<file path="src/rtl/vga_sync_receiver.sv">
// vga_sync_receiver: sink for the VGA timing stream (hsync/vsync/blank_n).
// Recovers visible-pixel coordinates and measures line and frame periods.
// Acquires lock over two frames and counts timing errors.
//
//   state  | meaning
//   -------+------------------------------------------------------------
//   SEARCH | waiting for a vsync leading edge to start a measurement
//   ALIGN  | one frame under observation; every line must be H_TOTAL
//   LOCKED | timing tracked; bad lines/frames are reported as lineErr
module vga_sync_receiver #(
  parameter int unsigned H_TOTAL   = 800,
  parameter int unsigned V_TOTAL   = 525,
  parameter bit          HS_ACTIVE = 1'b0,
  parameter bit          VS_ACTIVE = 1'b0
) (
  input  logic       CLOCK_50,
  input  logic       resetn,
  input  logic       pixEn,
  input  logic       vgaHs,
  input  logic       vgaVs,
  input  logic       vgaBlankN,
  output logic [9:0] xOrd,
  output logic [9:0] yOrd,
  output logic       pixValid,
  output logic       locked,
  output logic       lineErr,
  output logic       frameDone,
  output logic [9:0] hTotalMeas,
  output logic [9:0] vTotalMeas,
  output logic [7:0] errCount
);

  typedef enum logic [1:0] {
    SEARCH = 2'd0,
    ALIGN  = 2'd1,
    LOCKED = 2'd2
  } state_e;

  localparam logic [10:0] H_TOT_L = 11'(H_TOTAL);
  localparam logic [10:0] V_TOT_L = 11'(V_TOTAL);
  localparam logic [9:0]  CNT_MAX = 10'h3FF;

  state_e     state_q, state_d;
  logic       hs_prev_q, hs_prev_d;
  logic       vs_prev_q, vs_prev_d;
  logic [9:0] hcnt_q, hcnt_d;
  logic [9:0] vcnt_q, vcnt_d;
  logic [9:0] h_total_q, h_total_d;
  logic [9:0] v_total_q, v_total_d;
  logic [9:0] x_run_q, x_run_d;
  logic [9:0] y_run_q, y_run_d;
  logic       line_vis_q, line_vis_d;
  logic [9:0] x_ord_q, x_ord_d;
  logic [9:0] y_ord_q, y_ord_d;
  logic [7:0] err_cnt_q, err_cnt_d;
  logic       pix_valid_q, pix_valid_d;
  logic       line_err_q, line_err_d;
  logic       frame_done_q, frame_done_d;

  logic        hs_edge, vs_edge, h_lost, h_bad, v_bad;
  logic [10:0] h_len, v_len;
  logic [9:0]  x_base, y_base;

  // Leading-edge detection and period measurement, qualified by the pixel strobe.
  always_comb begin
    hs_edge = pixEn && (vgaHs == HS_ACTIVE) && (hs_prev_q != HS_ACTIVE);
    vs_edge = pixEn && (vgaVs == VS_ACTIVE) && (vs_prev_q != VS_ACTIVE);
    h_len   = {1'b0, hcnt_q} + 11'd1;
    // An hsync on the vsync sample still belongs to the frame that is ending.
    v_len   = {1'b0, vcnt_q} + {10'd0, hs_edge};
    h_bad   = (h_len != H_TOT_L);
    v_bad   = (v_len != V_TOT_L);
    // Fires once, on the strobe where the line counter reaches saturation.
    h_lost  = pixEn && !hs_edge && (hcnt_q == CNT_MAX - 10'd1);
    x_base  = hs_edge ? 10'd0 : x_run_q;
    if (vs_edge)
      y_base = 10'd0;
    else if (hs_edge && line_vis_q)
      y_base = y_run_q + 10'd1;
    else
      y_base = y_run_q;
  end

  // Datapath next-state: counters, measurements and coordinates.
  always_comb begin
    hs_prev_d  = hs_prev_q;
    vs_prev_d  = vs_prev_q;
    hcnt_d     = hcnt_q;
    vcnt_d     = vcnt_q;
    h_total_d  = h_total_q;
    v_total_d  = v_total_q;
    x_run_d    = x_run_q;
    y_run_d    = y_run_q;
    line_vis_d = line_vis_q;
    x_ord_d    = x_ord_q;
    y_ord_d    = y_ord_q;
    if (pixEn) begin
      hs_prev_d = vgaHs;
      vs_prev_d = vgaVs;
      if (hs_edge) begin
        h_total_d = h_len[9:0];
        hcnt_d    = 10'd0;
      end else if (hcnt_q != CNT_MAX) begin
        hcnt_d = hcnt_q + 10'd1;
      end
      if (vs_edge) begin
        v_total_d = v_len[9:0];
        vcnt_d    = 10'd0;
      end else if (hs_edge && vcnt_q != CNT_MAX) begin
        vcnt_d = vcnt_q + 10'd1;
      end
      x_run_d    = x_base;
      y_run_d    = y_base;
      line_vis_d = (hs_edge ? 1'b0 : line_vis_q) | vgaBlankN;
      if (vgaBlankN) begin
        x_ord_d = x_base;
        y_ord_d = y_base;
        x_run_d = x_base + 10'd1;
      end
    end
  end

  // Lock state machine: next-state decision.
  always_comb begin
    state_d = state_q;
    case (state_q)
      SEARCH: if (vs_edge) state_d = ALIGN;
      ALIGN: begin
        if (hs_edge && h_bad)
          state_d = SEARCH;
        else if (vs_edge)
          state_d = v_bad ? SEARCH : LOCKED;
      end
      LOCKED: if ((vs_edge && v_bad) || h_lost) state_d = SEARCH;
      default: state_d = SEARCH;
    endcase
  end

  // Lock state machine: pulses and error accounting, only while locked.
  always_comb begin
    pix_valid_d  = 1'b0;
    line_err_d   = 1'b0;
    frame_done_d = 1'b0;
    err_cnt_d    = err_cnt_q;
    if (state_q == LOCKED) begin
      line_err_d   = (hs_edge && h_bad) || (vs_edge && v_bad) || h_lost;
      frame_done_d = vs_edge && (state_d == LOCKED);
      pix_valid_d  = pixEn && vgaBlankN && (state_d == LOCKED);
      if (line_err_d && err_cnt_q != 8'hFF)
        err_cnt_d = err_cnt_q + 8'd1;
    end
  end

  // State register.
  always_ff @(posedge CLOCK_50 or negedge resetn) begin
    if (!resetn) state_q <= SEARCH;
    else         state_q <= state_d;
  end

  // Datapath and output registers; held values come from the _d logic when pixEn=0.
  always_ff @(posedge CLOCK_50 or negedge resetn) begin
    if (!resetn) begin
      hs_prev_q    <= ~HS_ACTIVE;
      vs_prev_q    <= ~VS_ACTIVE;
      hcnt_q       <= '0;
      vcnt_q       <= '0;
      h_total_q    <= '0;
      v_total_q    <= '0;
      x_run_q      <= '0;
      y_run_q      <= '0;
      line_vis_q   <= 1'b0;
      x_ord_q      <= '0;
      y_ord_q      <= '0;
      err_cnt_q    <= '0;
      pix_valid_q  <= 1'b0;
      line_err_q   <= 1'b0;
      frame_done_q <= 1'b0;
    end else begin
      hs_prev_q    <= hs_prev_d;
      vs_prev_q    <= vs_prev_d;
      hcnt_q       <= hcnt_d;
      vcnt_q       <= vcnt_d;
      h_total_q    <= h_total_d;
      v_total_q    <= v_total_d;
      x_run_q      <= x_run_d;
      y_run_q      <= y_run_d;
      line_vis_q   <= line_vis_d;
      x_ord_q      <= x_ord_d;
      y_ord_q      <= y_ord_d;
      err_cnt_q    <= err_cnt_d;
      pix_valid_q  <= pix_valid_d;
      line_err_q   <= line_err_d;
      frame_done_q <= frame_done_d;
    end
  end

  assign xOrd       = x_ord_q;
  assign yOrd       = y_ord_q;
  assign pixValid   = pix_valid_q;
  assign locked     = (state_q == LOCKED);
  assign lineErr    = line_err_q;
  assign frameDone  = frame_done_q;
  assign hTotalMeas = h_total_q;
  assign vTotalMeas = v_total_q;
  assign errCount   = err_cnt_q;

endmodule

</file>
<file path="config.mk">
export PLATFORM = asap7
export DESIGN_NAME = vga_sync_receiver
export DESIGN_NICKNAME = d
export VERILOG_FILES = /design/src/rtl/vga_sync_receiver.sv
export SDC_FILE = /design/constraint.sdc
export NUM_CORES = 1
export LEC_CHECK = 0
export ABC_AREA = 1
export BUFFER_PORTS_ARGS = -buffer_cell BUFx2_ASAP7_75t_R
export CORE_ASPECT_RATIO = 1.75
export CORE_MARGIN = 1.5
export CORE_UTILIZATION = 59
export CORNER = TC
export CTS_CLUSTER_SIZE = 20
export DETAILED_ROUTE_END_ITERATION = 8
export PLACE_DENSITY_LB_ADDON = 0.1
export SKIP_CTS_REPAIR_TIMING = 1
export SYNTH_ARGS = -nofsm -noshare
export SYNTH_HDL_FRONTEND = slang
export SYNTH_SLANG_ARGS = --single-unit
</file>
<file path="constraint.sdc">
# times in ps, capacitances in fF
create_clock -name CLOCK_50 -period 365 [get_ports CLOCK_50]
set_input_delay 18.25 -clock CLOCK_50 [delete_from_list [all_inputs] [get_ports CLOCK_50]]
set_output_delay 18.25 -clock CLOCK_50 [all_outputs]
set_load 1 [all_outputs]
</file>
==> results_dict.tcl, run 1 <==
set metrics [dict create \
    status "finished, final reports clean" \
    place_area_sq_um 91.30 \
    dr_wl_m3_um 828 \
    vias 5143 \
    io_pins 58 \
    fmax_mhz 2819 \
    tns_ps 0 \
    layout_min_cycle_time_ps 354.8 \
    drc 0 \
    n_fill_cell 709 \
    cts_buffers 9 \
    initial_utilization_pct 60.14 \
    worst_slew_pin_slew_ps 149.5 \
    clockBufferDepth 2 \
    crit_type "flip-flop to flip-flop" \
    place_congestion 0.5767 \
    synth_area_leaders "DFFASRHQNx1, NOR2x1, INVx1" \
    highest_layer "M5" \
    die_height_um 18.31 \
    drt_iter0_drc 145 \
    hold_viol 0 \
    fin_crit_sh_pct 97.20 \
    diodes 0 \
    grt_overflow 0 \
    rows 56 \
    synth_cells 558 \
    yosys_warnings 1 \
    hold_ws_ps 2.773 \
    io_buffers 57 \
    nets 752 \
    synth-seq-area-share_pct 46.03 \
    ys.flop_type "DFFASRHQNx1" \
    dr.pass1.iters 4 \
    design_area_sq_um 94.99 \
    root_buffer "BUFx4" \
    cp_max_fo 7 \
    grt_pass1_vias 5033 \
    synth_top_area_share_pct 46.03 \
    grtUsageTotal_pct 8.290 \
    p_per_area_nw_per_um2 8241 \
    avgSynthCellArea_sq_um 0.1417 \
    cp-startpoint "vcnt_q[3]" \
    leakage_uw 0.06699 \
    area_delta_synth_final_pct 20.16 \
    grt_pass1_wl_um 2366 \
    ys_ff_latch 96 \
    yosys.area.top_type "DFFASRHQNx1" \
    syn-cell-area_sq_um 79.05 \
    peakVddDrop_uv 2481 \
    cp-end-kind "flip-flop" \
    wl_m4_um 99 \
    drive_above_1_share_pct 25.57 \
    min_path_type "primary input to flip-flop" \
    ant_nets 0 \
    r2r_setup_slack_ps 10 \
    vias_per_cell 5.959 \
    start_kind "flip-flop" \
    post_drt_wl_per_cell_um 1.657 \
    min_from "vgaHs" \
    drv_slew 0 \
    die_area_sq_um 215.2 \
    cts.sinks 96 \
    clock_latency_ps 67 \
    relSlewSlack_pct 53.29 \
    coreArea_sq_um 131.5 \
    htree_levels 3 \
    grt_max_degree 48 \
    synth_cell_types 31 \
    clkTransAtPathRegs_ps 30 \
    m2_length_um 475 \
    crit_required_ps 413 \
    fin_skew_ps 5.858 \
    die_w_um 11.75 \
    worstPathArrival_ps 403 \
    dp_hpwl_um 1123 \
    synthArstFlopShare_pct 100.0 \
    r2r_start "vcnt_q[3]" \
    setup_viol_count_final 0 \
    cts_tree "built" \
    wl_um 1430 \
    cap_violations 0 \
]
## power by group
part           internal, uW  leakage, uW  switching [uW]
Clock                  75.3      0.00225             111
Sequential              275       0.0145            35.4
Combinational           133       0.0503             153
## synth_stat cells, types with 2 or more instances
master / count
AND3x1: 11
BUFx2: 13
AO21x1: 46
AND2x2: 9
OA211x2: 5
NAND2x1: 33
NOR2x2: 4
AOI21x1: 14
OR3x1: 5
AO32x1: 3
AO22x1: 18
AND4x1: 3
NAND3x1: 16
OA21x2: 9
DFFASRHQNx1: 96
XOR2x2: 23
NOR3x1: 5
NAND2x2: 11
NOR3x2: 2
NOR2x1: 73
NAND3x2: 2
INVx1: 119
OAI21x1: 24
BUFx6f: 6
AND5x1: 2
## state kept, by name, summed over array words and instances (netlist names), 8 cells and up
| name | count |
|---|---|
| errCount | 8 |
| hTotalMeas | 10 |
| hcnt_q | 10 |
| vTotalMeas | 10 |
| vcnt_q | 10 |
| xOrd | 10 |
| x_run_q | 10 |
| yOrd | 10 |
| y_run_q | 10 |
## worst max-delay path: stages, from the launching register on
cell and delay, ps:
DFFASRHQNx1 77, NOR2x1 32, NAND2x2 26, BUFx3 22, NAND2x1 9, AOI21x1 19, AND2x2 26, NAND2x1 12
NOR3x1 19, OAI21x1 18, OAI21x1 19, BUFx6f 24, OAI21x1 15, NAND2x2 15
## cell usage in the layout (no fill, tap or decap), drive strengths merged
cell and instances:
INV 124, BUF 114, OAI21 24, OR3 6
NAND2 44, NOR2 77, AND3 11, NAND3 18
OA21 9, DFFASRHQN 96, OR2 1, AO22 18
AO32 3, AOI21 14, AND4 3, AND5 2
AND2 9, XOR2 23, AO21 46, OAI22 1
TIEHI 96, NOR3 7, OA211 5
## through the flow
step	power [uW]	setup WS (ps)	utilization [%]	instances
6_report	782.8	10.21	72.26	863
5_1_grt	810.6	-1.830	72.26	863
4_1_cts	769.1	-10.26	70.83	845
3_5_place_dp	588.2	-8.082	69.45	829
3_3_place_gp	582.8	1.683	69.45	829
2_1_floorplan	524.7	20.11	-	653
## layout make-up
cell class / instances / area (sq um) / area share [%]
Clock inverter: 4 / 0.4374 / 0.4605
Tap cell: 112 / 3.266 / 3.438
Inverter: 120 / 5.293 / 5.572
Multi-Input combinational cell: 321 / 35.72 / 37.61
Timing Repair Buffer: 102 / 8.311 / 8.749
Tie cell: 96 / 4.199 / 4.421
Clock buffer: 12 / 1.371 / 1.443
Sequential cell: 96 / 36.39 / 38.31
## per-layer routing
| layer | up-vias | GRT usage [%] |
|---|---|---|
| M1 | 2016 | - |
| M2 | 2859 | 16.63 |
| M3 | 228 | 19.29 |
| M4 | 40 | 2.095 |
| M5 | 0 | 1.935 |
| M6 | 0 | 0 |
| M7 | - | 0 |
## kinds of logic after synthesis
family	Yosys count	share of synthesized area [%]
buffers and inverters	140	9.111
DFF	96	46.03
other	1	0.05533
and+or+nand+nor	178	23.92
xor gates and xnor gates	23	4.666
AOI/OAI and AO/OA	120	16.21
## worst paths after layout
| check | to | cells past startpoint |
|---|---|---|
| hold reg to reg | vTotalMeas[2] | 1 |
| max in group asynchronous | vs_prev_q | 5 |
| setup / recovery | errCount[6] | 13 |
| hold / removal | hs_prev_q | 4 |
| min in group asynchronous | vTotalMeas[5] | 5 |
| setup reg to reg | errCount[6] | 13 |
No activity file was read; power rests on OpenSTA's default activity.
==> run 2, diff against run 1 <==
ABC_AREA = default   (was 1)
CORE_UTILIZATION = 30   (was 59)
SETUP_SLACK_MARGIN = 40.0   (was default)
==> run 2 against run 1 <==
Effect of this change: sequential share of layout area up 2.4 points; first-iteration DRC count fell by 54%; global-route usage decreased by 2.7 points; critical path depth is 5 lower; via count decreased by 3.0%; worst setup slack improved by 16 ps; register-to-register slack better by 16 ps; clock-buffer cell count down 1; core utilization shrank 34 points; area after synthesis decreased by 9.4%; final area shrank 5.9%; synthesized cell count is 12% lower; largest cell class unchanged; highest routed layer unchanged.
==> results_dict.tcl, run 2 <==
set metrics [dict create \
    synth_fa_ha_area_share_pct 0 \
    p_per_area_nw_per_um2 8536 \
    drt_iter0_drc 66 \
    stdcell_count 843 \
    cp-end-kind "flip-flop" \
    crit_buf_inv 1 \
    synthArstFlopShare_pct 100.0 \
    clockBufferDepth 2 \
    cp_slowest_stage_delay_ps 64 \
    io_pins 58 \
    place_congestion 0.5412 \
    syn-cell-area_sq_um 71.66 \
    vias_per_cell 5.919 \
    path_cells "BUFx3, OR4x1, OR4x1, NAND3x1, AO211x2, NAND3x2, OR5x1, XNOR2x1" \
    layout_min_cycle_time_ps 339.3 \
    start_kind "flip-flop" \
    relSlewSlack_pct 48.76 \
    setup_slack_ps 25.73 \
    cp_max_fo 5 \
    post_drt_wl_per_cell_um 1.890 \
    synthSimpleGateAreaFrac_pct 24.29 \
    area_delta_synth_final_pct 24.78 \
    synth_cells 493 \
    diodes 0 \
    path_common_cell "OR4x1" \
    cpMaxStageDelayCell "DFFASRHQNx1" \
    worstPathArrival_ps 390 \
    min_path_type "primary input to asynchronous set/reset pin" \
    dr.pass1.iters 2 \
    ys.flop_type "DFFASRHQNx1" \
    peakVddDrop_uv 2582 \
    clock_latency_ps 70 \
    grt_pass1_wl_um 2420 \
    drive_above_1_share_pct 32.32 \
    leakage_uw 0.06543 \
    clkTransAtPathRegs_ps 29 \
    avgSynthCellArea_sq_um 0.1454 \
    grtUsageTotal_pct 5.586 \
    ys_ff_latch 96 \
    cts_buffers 9 \
    worst_slew_pin_slew_ps 164.0 \
    grt_overflow 0 \
    grt_pass1_vias 4603 \
    cts.sinks 96 \
    initial_utilization_pct 30.34 \
    crit_type "flip-flop to flip-flop" \
    synth_cell_types 33 \
    hold_viol 0 \
    cts_tree "built" \
    rows 75 \
    synth-seq-area-share_pct 50.78 \
    synth_comb_area_leader "simple AND/OR/NAND/NOR gates" \
    yosys.area.top_type "DFFASRHQNx1" \
    fin_skew_ps 5.486 \
    drc 0 \
    die_w_um 14.68 \
    nets 694 \
    synth_xor_area_share_pct 4.761 \
    die_height_um 23.45 \
    fin_crit_sh_pct 92.95 \
    fmax_mhz 2948 \
    yosys_warnings 1 \
    synth_compound_area_share_pct 12.90 \
    layout_common_cells "DFFASRHQNx1, TIEHIx1, INVx1, BUFx2, AO21x1" \
    vias 4990 \
    drv_slew 0 \
    n_fill_cell 1255 \
    grt_max_degree 64 \
    synth_common_cells "DFFASRHQNx1, INVx1, AO21x1, AND2x2, AND3x1" \
    synth_area_leaders "DFFASRHQNx1, AO21x1, AND2x2" \
    status "finished, final reports clean" \
    cap_violations 0 \
    grt_setup_unrepaired "true" \
    crit_required_ps 416 \
    place_ws_ps 5.193 \
    setup_viol_count_final 0 \
    wl_um 1593 \
    coreArea_sq_um 236.2 \
    io_buffers 57 \
    root_buffer "BUFx4" \
    yosysMostFrequentCell "DFFASRHQNx1" \
    dp.cells 799 \
    synth_top_area_share_pct 50.78 \
    die_area_sq_um 344.2 \
    dp_hpwl_um 1121 \
    tns_ps 0 \
    htree_levels 3 \
    ant_nets 0 \
    crit_family "simple AND/OR/NAND/NOR gates" \
]
## run 2: cell count changes after synthesis, sizes merged, moves of 16 or more
cell   delta
AND2     +34
NAND3    -16
NAND2    -17
AND3     +23
INV      -49
OR3      +26
AO22     -17
NOR2     -62
## run 2: final cells by class
type / count / area, sq um / share of cell area (%)
clock buffers: 11 / 1.166 / 1.304
clock inverters: 5 / 0.6853 / 0.7663
inverters: 71 / 3.106 / 3.473
multi-input cells: 300 / 30.33 / 33.91
flip-flops and latches: 96 / 36.39 / 40.70
well taps: 150 / 4.374 / 4.892
tie cells: 96 / 4.199 / 4.696
repair buffers: 114 / 9.171 / 10.26
## run 2: tightest hold or removal path, cell delays in order
cell,delay (ps)
BUFx2,13
BUFx2,16
BUFx2,16
BUFx3,17
BUFx2,21
## run 2: kinds of logic (layout without fill, tap and decap cells)
group,count (synthesis),in the layout
compound gates,89,89
xor+xnor,21,21
buf+inv,97,201
flops,96,96
other cells,1,96
simple gates,189,190
## run 2: final timing paths
kind	from	to	slack (ps)	cells past startpoint
worst min register to register	xOrd[3]	xOrd[3]	55	1
worst max register to register	vcnt_q[1]	errCount[3]	26	8
worst max-delay path	vcnt_q[1]	errCount[3]	26	8
worst min-delay path	resetn	hs_prev_q	3	5
max in group asynchronous	resetn	vs_prev_q	247	5
min in group CLOCK_50	pixEn	x_run_q[1]	6	4
## run 2: through the flow
step	hold WS, ps	total power (uW)	cell area (sq um)	util, %
4_1_cts	-45.01	756.9	86.90	36.79
6_report	2.598	763.3	89.42	37.86
5_1_grt	0.003872	799.4	89.42	37.86
3_3_place_gp	36.33	577.1	85.05	36.01
2_1_floorplan	-8.418	508.9	75.82	-
3_5_place_dp	36.24	579.0	85.05	36.01
## run 2: power by group
group	leakage (uW)	internal [uW]	switching, uW
clock	0.00196	64.5	114
sequential	0.0147	294	35.4
combinational	0.0487	130	126
total	0.0654	488	275
## run 2: per-layer routing
metal  GRT usage [%]  wire length [um]  vias to the layer above
M1                 -                 -                     1900
M2             11.61               617                     2882
M3             11.50               829                      177
M4             1.802                99                       31
M5             2.371                47                        0
M6                 0                 0                        0
M7                 0                 0                        -
==> run 3, diff against run 2 <==
CELL_PAD_IN_SITES_DETAIL_PLACEMENT = 1   (was default)
CELL_PAD_IN_SITES_GLOBAL_PLACEMENT = 2   (was default)
==> run 3 against run 2 <==
Effect of this change: worst setup slack worse by 15 ps; largest power group unchanged; first-iteration DRC count is 83% higher; critical path depth fell by 1; final cell count grew 0.12%.
==> results_dict.tcl, run 3 (synthesis results as in run 2) <==
set metrics [dict create \
    grtUsageTotal_pct 5.999 \
    power.internal_uw 492.1 \
    coreArea_sq_um 236.2 \
    path_cells "OR4x1, OR5x1, OR5x1, AO211x2, NAND3x2, OR5x1, XNOR2x1" \
    htree_levels 3 \
    pwr-share-comb_pct 32.8 \
    io_buffers 57 \
    cap_violations 0 \
    setup_viol_count_final 0 \
    stdcell_count 844 \
    cp_slowest_stage_delay_ps 66 \
    dr.pass1.iters 2 \
    holdPathEnd "vs_prev_q" \
    layout_common_cells "DFFASRHQNx1, TIEHIx1, INVx1, BUFx2, AO21x1" \
    root_buffer "BUFx4" \
    dp.cells 798 \
    r2r_end "errCount[3]" \
    cts.sinks 96 \
    swShare_pct 35.52 \
    crit_type "flip-flop to flip-flop" \
    leakage_uw 0.06597 \
    min_delay_path_depth 3 \
    wl_um 1696 \
    cp-end-kind "flip-flop" \
    clockBufferDepth 2 \
    grt_overflow 0 \
    fin_skew_ps 5.350 \
    clkPwrFrac_pct 23.9 \
    hold_viol 0 \
    layout_min_cycle_time_ps 354.0 \
    io_pins 58 \
    p_per_area_nw_per_um2 8543 \
    tns_ps 0 \
    post_drt_wl_per_cell_um 2.009 \
    grt_max_degree 50 \
    die_w_um 14.68 \
    diodes 0 \
    min_from "pixEn" \
    drt_iter0_drc 121 \
    vias_per_cell 5.873 \
    place_ws_ps -2.272 \
    grt_setup_unrepaired "true" \
    place_congestion 0.5151 \
    ant_nets 0 \
    design_area_sq_um 89.35 \
    min_path_type "primary input to flip-flop" \
    nets 695 \
    grt_pass1_vias 4896 \
    cp_max_fo 5 \
    setup_slack_ps 10.99 \
    final_util_pct 37.83 \
    fin_crit_sh_pct 96.99 \
    r2r_cells 7 \
    power_switching_uw 271.1 \
    cts_tree "built" \
    die_area_sq_um 344.2 \
    r2r_start "vcnt_q[4]" \
    area_delta_synth_final_pct 24.68 \
    grt_pass1_wl_um 2594 \
    rows 75 \
    path_common_cell "OR5x1" \
    status "finished, final reports clean" \
    dp_hpwl_um 1198 \
    p_seq_share_pct 43.3 \
    cts_buffers 9 \
    worstPathArrival_ps 404 \
    clkTransAtPathRegs_ps 29 \
    vias 4957 \
    worst_slew_pin_slew_ps 206.6 \
    clock_latency_ps 70 \
    fmax_mhz 2825 \
    place_area_sq_um 84.90 \
    drc 0 \
    r2r_setup_slack_ps 11 \
    cpMaxStageDelayCell "DFFASRHQNx1" \
    drv_slew 0 \
    drive_above_1_share_pct 32.28 \
    relSlewSlack_pct 35.44 \
    initial_utilization_pct 30.34 \
    crit_required_ps 415 \
    die_height_um 23.45 \
    peakVddDrop_uv 1974 \
    start_kind "flip-flop" \
]
[run 3: worst max-delay path by stage]
stage / from / end / slack [ps]
2_1_floorplan: vcnt_q[1] / errCount[3] / -5
3_3_place_gp: vcnt_q[0] / errCount[3] / 4
3_5_place_dp: vcnt_q[0] / errCount[3] / -2
4_1_cts: vcnt_q[0] / errCount[3] / -4
5_1_grt: vcnt_q[4] / errCount[3] / 6
6_report: vcnt_q[4] / errCount[3] / 11
[run 3: metal layers]
layer / part of all wire, % / vias up / wire, um / global-route usage, %
M1: - / 1903 / - / -
M2: 37 / 2861 / 633 / 11.54
M3: 55 / 159 / 935 / 13.40
M4: 5.1 / 34 / 86 / 2.116
M5: 2.4 / 0 / 41 / 1.932
M6: 0 / 0 / 0 / 0
M7: 0 / - / 0 / 0
[run 3: critical path: cells and delay by family, from the launching register on]
kind | cells | cell delay (ps)
simple gates | 5 | 210
flops | 1 | 66
xor+xnor | 1 | 23
compound gates | 1 | 34
[run 3: stage by stage]
stage	hold WS, ps	power, uW
2_1_floorplan	-8.418	508.9
3_3_place_gp	50.34	577.3
3_5_place_dp	50.09	580.7
4_1_cts	-30.24	762.3
5_1_grt	3.564	799.7
6_report	8.510	763.3
[run 3: layout make-up]
class,instances,area (sq um)
tap,150,4.374
sequential,96,36.39
multi-input combinational,300,30.37
clock buffer,12,1.371
inverter,71,3.106
timing repair buffer,115,9.215
tie,96,4.199
clock inverter,4,0.3208
fill,1465,146.9
[run 3: power by group through the flow]
| stage | clock network (uW) | registers, uW | logic, uW |
|---|---|---|---|
| floorplan | 0 | 335 | 174 |
| global placement | 0 | 340 | 238 |
| detailed placement | 0 | 341 | 240 |
| CTS | 188 | 333 | 241 |
| global route | 198 | 334 | 267 |
| finish | 182 | 331 | 250 |
